--- config.mk ---
export PLATFORM = asap7
export DESIGN_NAME = mult_share_arb
export DESIGN_NICKNAME = d
export VERILOG_FILES = /design/src/rtl/mult_share_arb.sv
export SDC_FILE = /design/constraint.sdc
export NUM_CORES = 1
export LEC_CHECK = 0
export ABC_CLOCK_PERIOD_IN_PS = 1807
export BUFFER_PORTS_ARGS = -buffer_cell BUFx2_ASAP7_75t_R
export CELL_PAD_IN_SITES_DETAIL_PLACEMENT = 1
export CELL_PAD_IN_SITES_GLOBAL_PLACEMENT = 1
export CORE_UTILIZATION = 49
export CORNER = WC
export CTS_BUF_LIST = BUFx2_ASAP7_75t_R
export CTS_CLUSTER_DIAMETER = 10
export CTS_CLUSTER_SIZE = 14
export DETAILED_ROUTE_END_ITERATION = 6
export PLACE_DENSITY_LB_ADDON = 0.12
export SETUP_SLACK_MARGIN = 30.0
export SLEW_MARGIN = 20
export SYNTH_ARGS = -nofsm -noshare
export SYNTH_HDL_FRONTEND = slang
export SYNTH_SLANG_ARGS = --single-unit
--- constraint.sdc ---
# times in ps, capacitances in fF
create_clock -name clk -period 1807 [get_ports clk]
set_input_delay 0 -clock clk [delete_from_list [all_inputs] [get_ports clk]]
set_output_delay 0 -clock clk [all_outputs]
set_load 2 [all_outputs]
--- src/rtl/mult_share_arb.sv ---
// mult_share_arb: shares one 5-stage pipelined 18x18 unsigned multiplier among
// NREQ requesters, with round-robin arbitration, a requester tag on every
// product and a backpressurable response port.
//
// Build option: define MULT_SHARE_ARB_FIXED_PRIO_EN for fixed-priority
// arbitration (lowest index wins, no rotating pointer). Default: round-robin.
//
// Ports:
//   clk, rst                 clock, asynchronous active-high reset
//   req_valid[NREQ]          per-requester operand pair pending
//   req_a/req_b[NREQ*18]     operands, requester i at [18*i+17:18*i]
//   req_ready[NREQ]          one-hot grant (combinational)
//   rsp_valid/rsp_ready      response handshake
//   rsp_id[IDW], rsp_data[36] tag and product of the response
//   busy                     registered OR of pipeline stage valids
module mult_share_arb #(
    parameter int unsigned NREQ = 4,
    parameter int unsigned IDW  = 2
) (
    input  logic                 clk,
    input  logic                 rst,
    input  logic [NREQ-1:0]      req_valid,
    input  logic [NREQ*18-1:0]   req_a,
    input  logic [NREQ*18-1:0]   req_b,
    output logic [NREQ-1:0]      req_ready,
    output logic                 rsp_valid,
    input  logic                 rsp_ready,
    output logic [IDW-1:0]       rsp_id,
    output logic [35:0]          rsp_data,
    output logic                 busy
);

    localparam int unsigned OPW  = 18;
    localparam int unsigned PW   = 36;
    localparam int unsigned NSTG = 5;
    localparam int unsigned CW   = IDW + 1;

    // Pipeline state: S0 holds operands, S1..S4 hold the product.
    logic [NSTG-1:0] stg_vld;
    logic [IDW-1:0]  stg_id   [NSTG];
    logic [OPW-1:0]  s0_a;
    logic [OPW-1:0]  s0_b;
    logic [PW-1:0]   stg_prod [1:NSTG-1];

    logic            advance_c;
    logic            accept_c;
    logic            found_c;
    logic [NREQ-1:0] grant_c;
    logic [IDW-1:0]  grant_id_c;
    logic [OPW-1:0]  sel_a_c;
    logic [OPW-1:0]  sel_b_c;

`ifndef MULT_SHARE_ARB_FIXED_PRIO_EN
    logic [IDW-1:0]  ptr;
    logic [CW-1:0]   scan_c;
    logic [CW-1:0]   ptr_nxt_c;
`endif

    // Whole pipeline freezes only when the output holds an unaccepted product.
    assign advance_c = !(stg_vld[NSTG-1] && !rsp_ready);

    // Winner selection.
    always_comb begin
        grant_c    = '0;
        grant_id_c = '0;
        found_c    = 1'b0;
`ifdef MULT_SHARE_ARB_FIXED_PRIO_EN
        for (int unsigned i = 0; i < NREQ; i++) begin
            if (!found_c && req_valid[i]) begin
                grant_c[i] = 1'b1;
                grant_id_c = IDW'(i);
                found_c    = 1'b1;
            end
        end
`else
        scan_c = '0;
        // Scan upward from ptr, wrapping NREQ-1 -> 0 (NREQ need not be a power of 2).
        for (int unsigned off = 0; off < NREQ; off++) begin
            scan_c = {1'b0, ptr} + CW'(off);
            if (scan_c >= CW'(NREQ)) begin
                scan_c = scan_c - CW'(NREQ);
            end
            if (!found_c && req_valid[scan_c[IDW-1:0]]) begin
                grant_c[scan_c[IDW-1:0]] = 1'b1;
                grant_id_c = scan_c[IDW-1:0];
                found_c    = 1'b1;
            end
        end
`endif
    end

    // Grant is suppressed during reset and while the pipeline is stalled.
    assign req_ready = (rst || !advance_c) ? '0 : grant_c;
    assign accept_c  = |req_ready;

    // Operand mux for the granted requester.
    always_comb begin
        sel_a_c = '0;
        sel_b_c = '0;
        for (int unsigned i = 0; i < NREQ; i++) begin
            if (grant_c[i]) begin
                sel_a_c = req_a[OPW*i +: OPW];
                sel_b_c = req_b[OPW*i +: OPW];
            end
        end
    end

`ifndef MULT_SHARE_ARB_FIXED_PRIO_EN
    // Pointer moves to the slot after the winner.
    always_comb begin
        ptr_nxt_c = {1'b0, grant_id_c} + CW'(1);
        if (ptr_nxt_c == CW'(NREQ)) begin
            ptr_nxt_c = '0;
        end
    end

    always_ff @(posedge clk or posedge rst) begin
        if (rst) begin
            ptr <= '0;
        end else if (accept_c) begin
            ptr <= ptr_nxt_c[IDW-1:0];
        end
    end
`endif

    // Pipeline shift; bubbles travel along with valid entries.
    always_ff @(posedge clk or posedge rst) begin
        if (rst) begin
            stg_vld <= '0;
            s0_a    <= '0;
            s0_b    <= '0;
            for (int unsigned i = 0; i < NSTG; i++) begin
                stg_id[i] <= '0;
            end
            for (int unsigned i = 1; i < NSTG; i++) begin
                stg_prod[i] <= '0;
            end
        end else if (advance_c) begin
            stg_vld <= {stg_vld[NSTG-2:0], accept_c};
            if (accept_c) begin
                s0_a      <= sel_a_c;
                s0_b      <= sel_b_c;
                stg_id[0] <= grant_id_c;
            end
            for (int unsigned i = 1; i < NSTG; i++) begin
                stg_id[i] <= stg_id[i-1];
            end
            stg_prod[1] <= PW'(s0_a) * PW'(s0_b);
            for (int unsigned i = 2; i < NSTG; i++) begin
                stg_prod[i] <= stg_prod[i-1];
            end
        end
    end

    // busy lags the stage valids by one register.
    always_ff @(posedge clk or posedge rst) begin
        if (rst) begin
            busy <= 1'b0;
        end else begin
            busy <= |stg_vld;
        end
    end

    assign rsp_valid = stg_vld[NSTG-1];
    assign rsp_id    = stg_id[NSTG-1];
    assign rsp_data  = stg_prod[NSTG-1];

endmodule

==> results of run 1 <==
==> logic make-up after synthesis <==
kind of cell,after synthesis,synth area share
other,1,0.000149
flip-flops,198,0.256
AO/OA/AOI/OAI,383,0.145
AND/OR/NAND/NOR,719,0.217
XOR/XNOR,142,0.0783
adder cells (fa/ha/maj),276,0.186
buffers and inverters,660,0.118
==> cells in the mapped netlist, types with 2 or more instances <==
cell	instances
AOI22x1	2
AO32x1	40
AND4x1	5
AOI21x1	91
OAI21x1	19
OA21x2	112
OA211x2	5
OR4x1	13
OAI22x1	7
NAND2x1	111
AO22x1	3
AND5x1	2
DFFASRHQNx1	198
AOI211x1	2
FAx1	250
AO31x2	2
OR3x1	25
INVx1	473
XNOR2x2	72
OA22x2	2
XNOR2x1	10
BUFx4f	2
XOR2x2	57
MAJx2	26
BUFx3	2
NOR3x1	5
AO221x1	19
OA31x2	2
BUFx6f	2
AND2x2	136
BUFx2	181
XOR2x1	3
AND3x1	16
NOR2x1	353
OR2x2	51
AO21x1	74
==> worst paths after layout <==
| check | endpoint | slack, ps |
|---|---|---|
| worst max-delay path | stg_prod[140] | 313 |
| worst min-delay path | s0_b[13] | 28 |
| worst max register to register | stg_prod[140] | 313 |
| worst min register to register | stg_prod[96] | 60 |
| max in group asynchronous | stg_prod[95] | 1633 |
| min in group asynchronous | stg_prod[37] | 29 |
==> worst min-delay path, stage by stage <==
cell	delay (ps)
BUFx2	23
AO32x1	33
AO221x1	32
BUFx2	28
BUFx2	29
BUFx2	29
OA21x2	35
BUFx2	27
==> layout make-up <==
class,instances,area share
flip-flops and latches,198,0.219
well taps,180,0.0153
multi-input cells,1520,0.535
clock inverters,14,0.0108
clock buffers,18,0.00382
repair buffers,608,0.131
inverters,473,0.0604
tie cells,198,0.0252
==> stage by stage <==
stage          cells  cell area [um2]   util
5_1_grt         3209              343  0.579
6_report        3209              343  0.579
3_5_place_dp    2817              312  0.526
4_1_cts         3190              342  0.576
3_3_place_gp    2811              311  0.525
2_1_floorplan   2576              302      -
==> metal layers <==
metal  global-route usage  share of wire  vias to the layer above  wire [um]
M6                      0              0                        2          0
M7                0.00112        0.00039                        -          3
M1                      -              -                     7704          -
M5                 0.0464          0.059                        4        456
M2                  0.290           0.34                    12520       2660
M3                  0.269           0.51                     1400       3920
M4                 0.0310          0.091                      277        704
==> state kept, by name, summed over array words and instances (netlist names) <==
register / cells
stg_prod: 108
rsp_id: 2
s0_a: 18
busy: 1
ptr: 2
stg_vld: 5
rsp_data: 36
s0_b: 18
stg_id: 8
==> impl_metrics.json, run 1 <==
{
  "cpLargestDelayFamily": "adder cells",
  "numCtsBuffers": 17,
  "fin_ws_ps": 313,
  "h-tree-depth": 4,
  "clk_path_buf_depth": 2,
  "gr-total-overflow": 0,
  "ant_nets": 0,
  "clock-sinks": 198,
  "gp_congestion": 0.585,
  "drive_gt1_frac": 0.366,
  "vias": 21907,
  "grt_pass1_vias": 21467,
  "whs_ps": 28.1,
  "min_period_ps": 1494,
  "dr.pass1.iters": 4,
  "synth_top_cell_by_area": "DFFASRHQNx1",
  "cts_tree": "built",
  "clk_latency_ps": 168,
  "die_w_um": 26.5,
  "crit_chain": "BUFx2 > NOR2x1 > INVx1 > FAx1 > FAx1 > INVx1 > FAx1 > INVx1 > FAx1 > INVx1 > FAx1 > BUFx2 > BUFx2 > XNOR2x2 > XNOR2x2 > AND3x1 > AND4x1 > OR3x1 > AO31x2 > XNOR2x2 > OAI21x1 > BUFx2",
  "synth.distinct_cells": 42,
  "drt_iter0_drc": 501,
  "slowest_stage": "DFFASRHQNx1",
  "synthArstFlopShare": 1.00,
  "yosysWarningCount": 1,
  "fmax_ghz": 0.669,
  "end_kind": "register",
  "worstSetupPathType": "reg2reg",
  "drv_cap": 0,
  "fillCellCount": 4624,
  "holdCritStartpoint": "req_b[31]",
  "dpl.hpwl_mm": 4.88,
  "final_common_cell": "BUFx2",
  "path_depth": 22,
  "cts_root_buffer": "BUFx2",
  "min_path_type": "in2reg",
  "maxSlewHeadroom": 0.159,
  "grt_max_degree": 85,
  "worst_path_most_repeated_cell": "FAx1",
  "dp_slack_ps": 365,
  "maxSlewViolCount": 0,
  "holdBufCountCts": 341,
  "rsz0062_at_grt": "false",
  "path_max_fanout": 14,
  "io_pins": 195,
  "worst_r2r_path_depth": 22,
  "tns_ps": 0,
  "diodes": 0,
  "netlist_area_um2": 293,
  "reg2reg_from": "s0_a[16]",
  "finalSetupViolCount": 0,
  "final_net_count": 3417,
  "worst_slew_pin_slew_ps": 269,
  "worstPathArrival_ps": 1620,
  "grt_use_total": 0.130,
  "dieArea_um2": 701,
  "area_growth_syn_to_layout_pct": 17.1,
  "synth_top_area_frac": 0.256,
  "start_util": 0.495,
  "multi_input_area_um2": 184,
  "synth_cells": 2379,
  "clkTransAtPathRegs_ps": 111,
  "period_share": 0.827,
  "io_buffers": 194,
  "ys.flop_type": "DFFASRHQNx1",
  "critPathBufInv": 8,
  "required_ps": 1932,
  "grt_pass1_wl_mm": 11.6,
  "min_path_cells": 8,
  "synth_seq_area_share": 0.256,
  "ff_latch_area_um2": 75.1,
  "wl_mm": 7.74,
  "status": "finished, final reports clean",
  "viasPerCell": 6.83,
  "drc_errors": 0,
  "synth-seq-cells": 198,
  "hold_viol_final": 0,
  "num_rows": 90,
  "fin_skew_ps": 28.1,
  "synth_area_leaders": "DFFASRHQNx1 26%, FAx1 17%, NOR2x1 11%, INVx1 7.1%, BUFx2 4.5%",
  "wl_per_cell_um": 2.41,
  "coreArea_um2": 593,
  "critPathMaxStageDelay_ps": 205,
  "die_h_um": 26.5,
  "syn_avg_cell_area_um2": 0.123,
  "layout_common_cells": "610 x BUFx2, 472 x INVx1, 353 x NOR2x1",
  "cp-start-kind": "register",
  "crit_start": "s0_a[16]",
  "cts_setup_buffers": 0
}
Power of run 1 is left out: the tool's default activity adds up to more than one toggle a clock period on the data nets, which glitch-free logic cannot reach.
==> run 2, diff against run 1 <==
--- a/config.mk
+++ b/config.mk
@@ -5,11 +5,12 @@
 export SDC_FILE = /design/constraint.sdc
 export NUM_CORES = 1
 export LEC_CHECK = 0
-export ABC_CLOCK_PERIOD_IN_PS = 1807
+export ABC_AREA = 1
+export ABC_CLOCK_PERIOD_IN_PS = 1250
 export BUFFER_PORTS_ARGS = -buffer_cell BUFx2_ASAP7_75t_R
 export CELL_PAD_IN_SITES_DETAIL_PLACEMENT = 1
 export CELL_PAD_IN_SITES_GLOBAL_PLACEMENT = 1
-export CORE_UTILIZATION = 49
+export CORE_UTILIZATION = 44
 export CORNER = WC
 export CTS_BUF_LIST = BUFx2_ASAP7_75t_R
 export CTS_CLUSTER_DIAMETER = 10
==> constraint.sdc (replaced) <==
# times in ps, capacitances in fF
create_clock -name clk -period 1250 [get_ports clk]
set_input_delay 0 -clock clk [delete_from_list [all_inputs] [get_ports clk]]
set_output_delay 0 -clock clk [all_outputs]
set_load 2 [all_outputs]
==> impl_metrics.json, run 2 <==
{
  "status": "finished, final reports clean",
  "largest_reg_flops": 108,
  "crit_chain": "BUFx6f > BUFx2 > NOR2x1 > FAx1 > INVx1 > FAx1 > INVx1 > FAx1 > INVx1 > FAx1 > INVx1 > FAx1 > INVx1 > FAx1 > XOR2x2 > AND2x2 > NAND2x1 > OAI21x1 > AOI21x1 > OAI21x1 > AOI21x1 > XOR2x2 > OAI21x1",
  "dieArea_um2": 802,
  "fin_cells": 3809,
  "fin_skew_ps": 25.9,
  "die_h_um": 28.3,
  "critPathMaxStageDelay_ps": 115,
  "syn_avg_cell_area_um2": 0.116,
  "io_pins": 195,
  "yosysWarningCount": 1,
  "worstSetupPathType": "reg2reg",
  "final_area_um2": 383,
  "vias": 24185,
  "synth_area_leaders": "DFFASRHQNx1 25%, FAx1 17%, NOR2x1 14%, INVx1 9.4%, OAI21x1 8.2%",
  "start_util": 0.443,
  "hold_viol_final": 0,
  "clock-sinks": 198,
  "grt_max_degree": 73,
  "final_net_count": 3954,
  "period_share": 0.985,
  "num_rows": 97,
  "layout_common_cells": "811 x BUFx2, 643 x INVx1, 467 x NOR2x1",
  "dpl.hpwl_mm": 5.25,
  "gr-total-overflow": 0,
  "required_ps": 1373,
  "path_max_fanout": 7,
  "drive_gt1_frac": 0.335,
  "ant_nets": 0,
  "netlist_area_um2": 305,
  "min_path_cells": 8,
  "synth_top_cell_by_area": "DFFASRHQNx1",
  "synthArstFlopShare": 1.00,
  "drc_errors": 0,
  "worst_r2r_path_depth": 23,
  "ys.flop_type": "DFFASRHQNx1",
  "h-tree-depth": 4,
  "rsz0062_at_grt": "true",
  "synth.most_common_cell": "INVx1",
  "dr.pass1.iters": 4,
  "numCtsBuffers": 17,
  "synth-seq-cells": 198,
  "grt_pass1_vias": 23858,
  "min_period_ps": 1231,
  "end_kind": "register",
  "drt_iter0_drc": 411,
  "clk_path_buf_depth": 2,
  "synth_common_cells": "653 x INVx1, 482 x NOR2x1, 250 x FAx1",
  "worst_path_most_repeated_cell": "FAx1",
  "grt_use_total": 0.126,
  "worst_slew_pin_slew_ps": 223,
  "viasPerCell": 6.35,
  "wl_mm": 8.86,
  "slowest_stage": "DFFASRHQNx1",
  "cp-start-kind": "register",
  "final_common_cell": "BUFx2",
  "drv_cap": 0,
  "worstPathArrival_ps": 1354,
  "maxSlewHeadroom": 0.303,
  "place_area_um2": 328,
  "synth_cells": 2633,
  "maxSlewViolCount": 0,
  "diodes": 0,
  "path_depth": 23,
  "grt_pass1_wl_mm": 12.8,
  "wl_m4_um": 772,
  "critPathBufInv": 7,
  "clk_latency_ps": 169,
  "whs_ps": 19.0,
  "coreArea_um2": 687,
  "cts_tree": "built",
  "io_buffers": 194,
  "cts_root_buffer": "BUFx2",
  "clkTransAtPathRegs_ps": 104,
  "synth_seq_area_share": 0.246,
  "cpLargestDelayFamily": "adder cells",
  "m3_length_mm": 4.65,
  "gp_congestion": 0.584,
  "wl_m2_mm": 2.97,
  "synth_top_area_frac": 0.246,
  "wl_per_cell_um": 2.32,
  "fmax_ghz": 0.812,
  "min_path_type": "in2reg",
  "largest-register": "stg_prod",
  "dp.cells": 3154,
  "die_w_um": 28.3,
  "finalSetupViolCount": 0,
  "area_growth_syn_to_layout_pct": 25.5,
  "synth.distinct_cells": 33
}
-- run 2: what timing repair did --
item / CTS / global route
hold endpoints to repair: 229 / 0
hold buffers: 498 / 0
pin swaps: 16 / 106
setup endpoints to repair: 11 / 18
resized for setup: 3 / 67
cloned: 0 / 1
setup buffers: 34 / 87
-- run 2: logic make-up (layout without fill, tap and decap cells) --
logic type               after synthesis  count (layout)  synth area share
flip-flops                           198             198             0.246
buffers and inverters                838            1574             0.139
AO/OA/AOI/OAI                        417             417             0.147
adder cells (fa/ha/maj)              256             256             0.170
XOR/XNOR                             128             128            0.0674
other                                  1             198          0.000144
AND/OR/NAND/NOR                      795             795             0.230
-- run 2: final timing paths --
check	startpoint	end	slack [ps]
max in group asynchronous	rst	stg_vld[0]	849
hold reg to reg	stg_prod[116]	stg_prod[80]	63
setup reg to reg	s0_b[12]	stg_prod[142]	19
setup / recovery	s0_b[12]	stg_prod[142]	19
min in group asynchronous	rst	rsp_data[30]	41
hold / removal	rsp_ready	stg_prod[42]	19
-- run 2: worst register-to-register path, stage delays in order (launching register included) --
cell,delay [ps]
DFFASRHQNx1,115
BUFx6f,40
BUFx2,47
NOR2x1,35
FAx1,54
INVx1,44
FAx1,99
INVx1,42
FAx1,79
INVx1,39
FAx1,73
INVx1,31
FAx1,63
INVx1,26
FAx1,88
XOR2x2,75
AND2x2,40
NAND2x1,18
OAI21x1,35
AOI21x1,31
OAI21x1,33
AOI21x1,23
XOR2x2,45
OAI21x1,18
-- run 2: metal layers --
metal  vias to the layer above  global-route usage
M4                         294              0.0328
M1                        8732                   -
M6                           0                   0
M5                           2              0.0317
M2                       13825               0.269
M3                        1332               0.279
M7                           -                   0
-- run 2: layout make-up --
class / count / area [um2]
timing repair buffer: 889 / 69.8
clock inverter: 15 / 3.63
clock buffer: 17 / 1.24
inverter: 653 / 28.8
tap: 243 / 7.09
fill: 5456 / 305
multi-input combinational: 1596 / 188
tie: 198 / 8.66
sequential: 198 / 75.1
-- run 2: per-stage QoR --
stage / TNS, ps / setup slack (ps) / util
after detailed placement: -19.3 / -10.7 / 0.477
after CTS: 0 / 25.3 / 0.541
after global routing: -68.6 / -18.8 / 0.557
after global placement: 0 / 11.4 / 0.477
after floorplan: 0 / 71.0 / -
final: 0 / 19.0 / 0.557
Power of run 2 is left out for the same reason.
==> run 3, diff against run 2 <==
--- a/config.mk
+++ b/config.mk
@@ -7,15 +7,15 @@
 export LEC_CHECK = 0
 export ABC_AREA = 1
 export ABC_CLOCK_PERIOD_IN_PS = 1250
-export BUFFER_PORTS_ARGS = -buffer_cell BUFx2_ASAP7_75t_R
 export CELL_PAD_IN_SITES_DETAIL_PLACEMENT = 1
 export CELL_PAD_IN_SITES_GLOBAL_PLACEMENT = 1
-export CORE_UTILIZATION = 44
+export CORE_UTILIZATION = 46
 export CORNER = WC
 export CTS_BUF_LIST = BUFx2_ASAP7_75t_R
 export CTS_CLUSTER_DIAMETER = 10
 export CTS_CLUSTER_SIZE = 14
 export DETAILED_ROUTE_END_ITERATION = 6
+export DONT_BUFFER_PORTS = 1
 export PLACE_DENSITY_LB_ADDON = 0.12
 export SETUP_SLACK_MARGIN = 30.0
 export SLEW_MARGIN = 20
==> impl_metrics.json, run 3 (synthesis gave the netlist of run 2 again) <==
{
  "cts_tree": "built",
  "crit_chain": "BUFx10 > INVx3 > NAND2x2 > FAx1 > FAx1 > INVx1 > FAx1 > INVx1 > FAx1 > INVx1 > FAx1 > BUFx3 > XOR2x2 > AND3x2 > INVx1 > NAND2x1 > NOR2x1 > INVx1 > NOR2x1 > AO21x1 > AO21x1 > XNOR2x2 > AOI21x1",
  "die_h_um": 27.7,
  "period_share": 0.975,
  "largest_reg_flops": 108,
  "numCtsBuffers": 17,
  "area_growth_syn_to_layout_pct": 21.0,
  "cts_root_buffer": "BUFx2",
  "gr-total-overflow": 0,
  "vias": 23178,
  "clk_latency_ps": 167,
  "hold_viol_final": 0,
  "fin_ws_ps": 31.5,
  "start_util": 0.462,
  "tns_ps": 0,
  "drv_cap": 0,
  "final_common_cell": "BUFx2",
  "drc_errors": 0,
  "path_max_fanout": 8,
  "min_path_type": "in2reg",
  "layout_common_cells": "655 x BUFx2, 647 x INVx1, 478 x NOR2x1",
  "dpl.hpwl_mm": 5.12,
  "maxSlewViolCount": 0,
  "grt_max_degree": 79,
  "dr.pass1.iters": 4,
  "cpLargestDelayFamily": "adder cells",
  "drt_iter0_drc": 428,
  "clk_path_buf_depth": 2,
  "dieArea_um2": 769,
  "gp_congestion": 0.594,
  "slowest_stage": "DFFASRHQNx1",
  "wl_mm": 8.22,
  "ant_nets": 0,
  "maxSlewHeadroom": 0.171,
  "viasPerCell": 6.36,
  "io_buffers": 0,
  "fin_skew_ps": 23.9,
  "required_ps": 1376,
  "grt_use_total": 0.128,
  "coreArea_um2": 659,
  "worst_slew_pin_slew_ps": 265,
  "wl_per_cell_um": 2.26,
  "largest-register": "stg_prod",
  "clkTransAtPathRegs_ps": 106,
  "grt_pass1_vias": 23175,
  "min_period_ps": 1219,
  "drive_gt1_frac": 0.300,
  "critPathMaxStageDelay_ps": 142,
  "io_pins": 195,
  "worstPathArrival_ps": 1345,
  "status": "finished, final reports clean",
  "die_w_um": 27.7,
  "end_kind": "register",
  "final_net_count": 3792,
  "rsz0062_at_grt": "true",
  "h-tree-depth": 4,
  "cp-start-kind": "register",
  "clock-sinks": 198,
  "dp_slack_ps": -32.0,
  "diodes": 0,
  "critPathBufInv": 8,
  "finalSetupViolCount": 0,
  "num_rows": 95,
  "grt_pass1_wl_mm": 12.4,
  "fmax_ghz": 0.821,
  "reg2reg_slack_ps": 31,
  "worstSetupPathType": "reg2reg"
}
[run 3: cell count changes in the layout (fill, tap and decap cells not counted), moves of 3 or more]
cell          delta
BUFx10           -8
BUFx2          -156
BUFx3            +4
CKINVDCx5p33     +3
CKINVDCx8        -3
INVx1            +4
INVx2            -4
NOR2x1          +11
NOR2x2          -11
[run 3: worst paths after layout]
path	cells past startpoint	startpoint	to
hold / removal	8	req_valid[1]	ptr[1]
min in group asynchronous	9	rst	stg_prod[66]
setup / recovery	23	s0_b[10]	stg_prod[137]
setup reg to reg	23	s0_b[10]	stg_prod[137]
max in group asynchronous	10	rst	ptr[1]
hold reg to reg	2	stg_prod[120]	stg_prod[84]
[run 3: metrics by stage]
stage / instances / utilization / cell area [um2] / hold slack (ps)
finish: 3642 / 0.559 / 369 / 26.7
detailed placement: 2956 / 0.476 / 314 / 2.56
global route: 3642 / 0.559 / 369 / 1.76
global placement: 2956 / 0.476 / 314 / 1.25
floorplan: 2830 / - / 313 / 25.3
CTS: 3572 / 0.549 / 362 / 0.211
[run 3: routing by layer]
| layer | vias up | GRT usage | routed length [um] |
|---|---|---|---|
| M2 | 13166 | 0.273 | 2780 |
| M7 | - | 0.000947 | 20 |
| M1 | 8409 | - | - |
| M4 | 260 | 0.0293 | 677 |
| M5 | 10 | 0.0379 | 361 |
| M6 | 12 | 0.0000808 | 5 |
| M3 | 1321 | 0.280 | 4380 |
[run 3: layout make-up]
cell class              instances  area [um2]
fillers                      5163         291
multi-input cells            1596         188
flip-flops and latches        198        75.1
repair buffers                727        56.6
inverters                     653        28.8
tie cells                     198        8.66
well taps                     238        6.94
clock inverters                15        3.76
clock buffers                  17        1.24
[run 3: timing repair]
action,in CTS,in global routing
setup buffers,38,57
hold buffers,546,6
endpoints found under the setup margin,15,17
pin swaps,19,79
endpoints found under the hold margin,329,35
gates cloned,0,1
[run 3: worst min-delay path, stage by stage]
cell     delay, ps
INVx1            9
AO21x1          37
OAI21x1         25
OR3x1           25
AO22x1          53
AND2x2          43
OR3x1           24
OAI21x1         11
Power of run 3 is left out for the same reason.
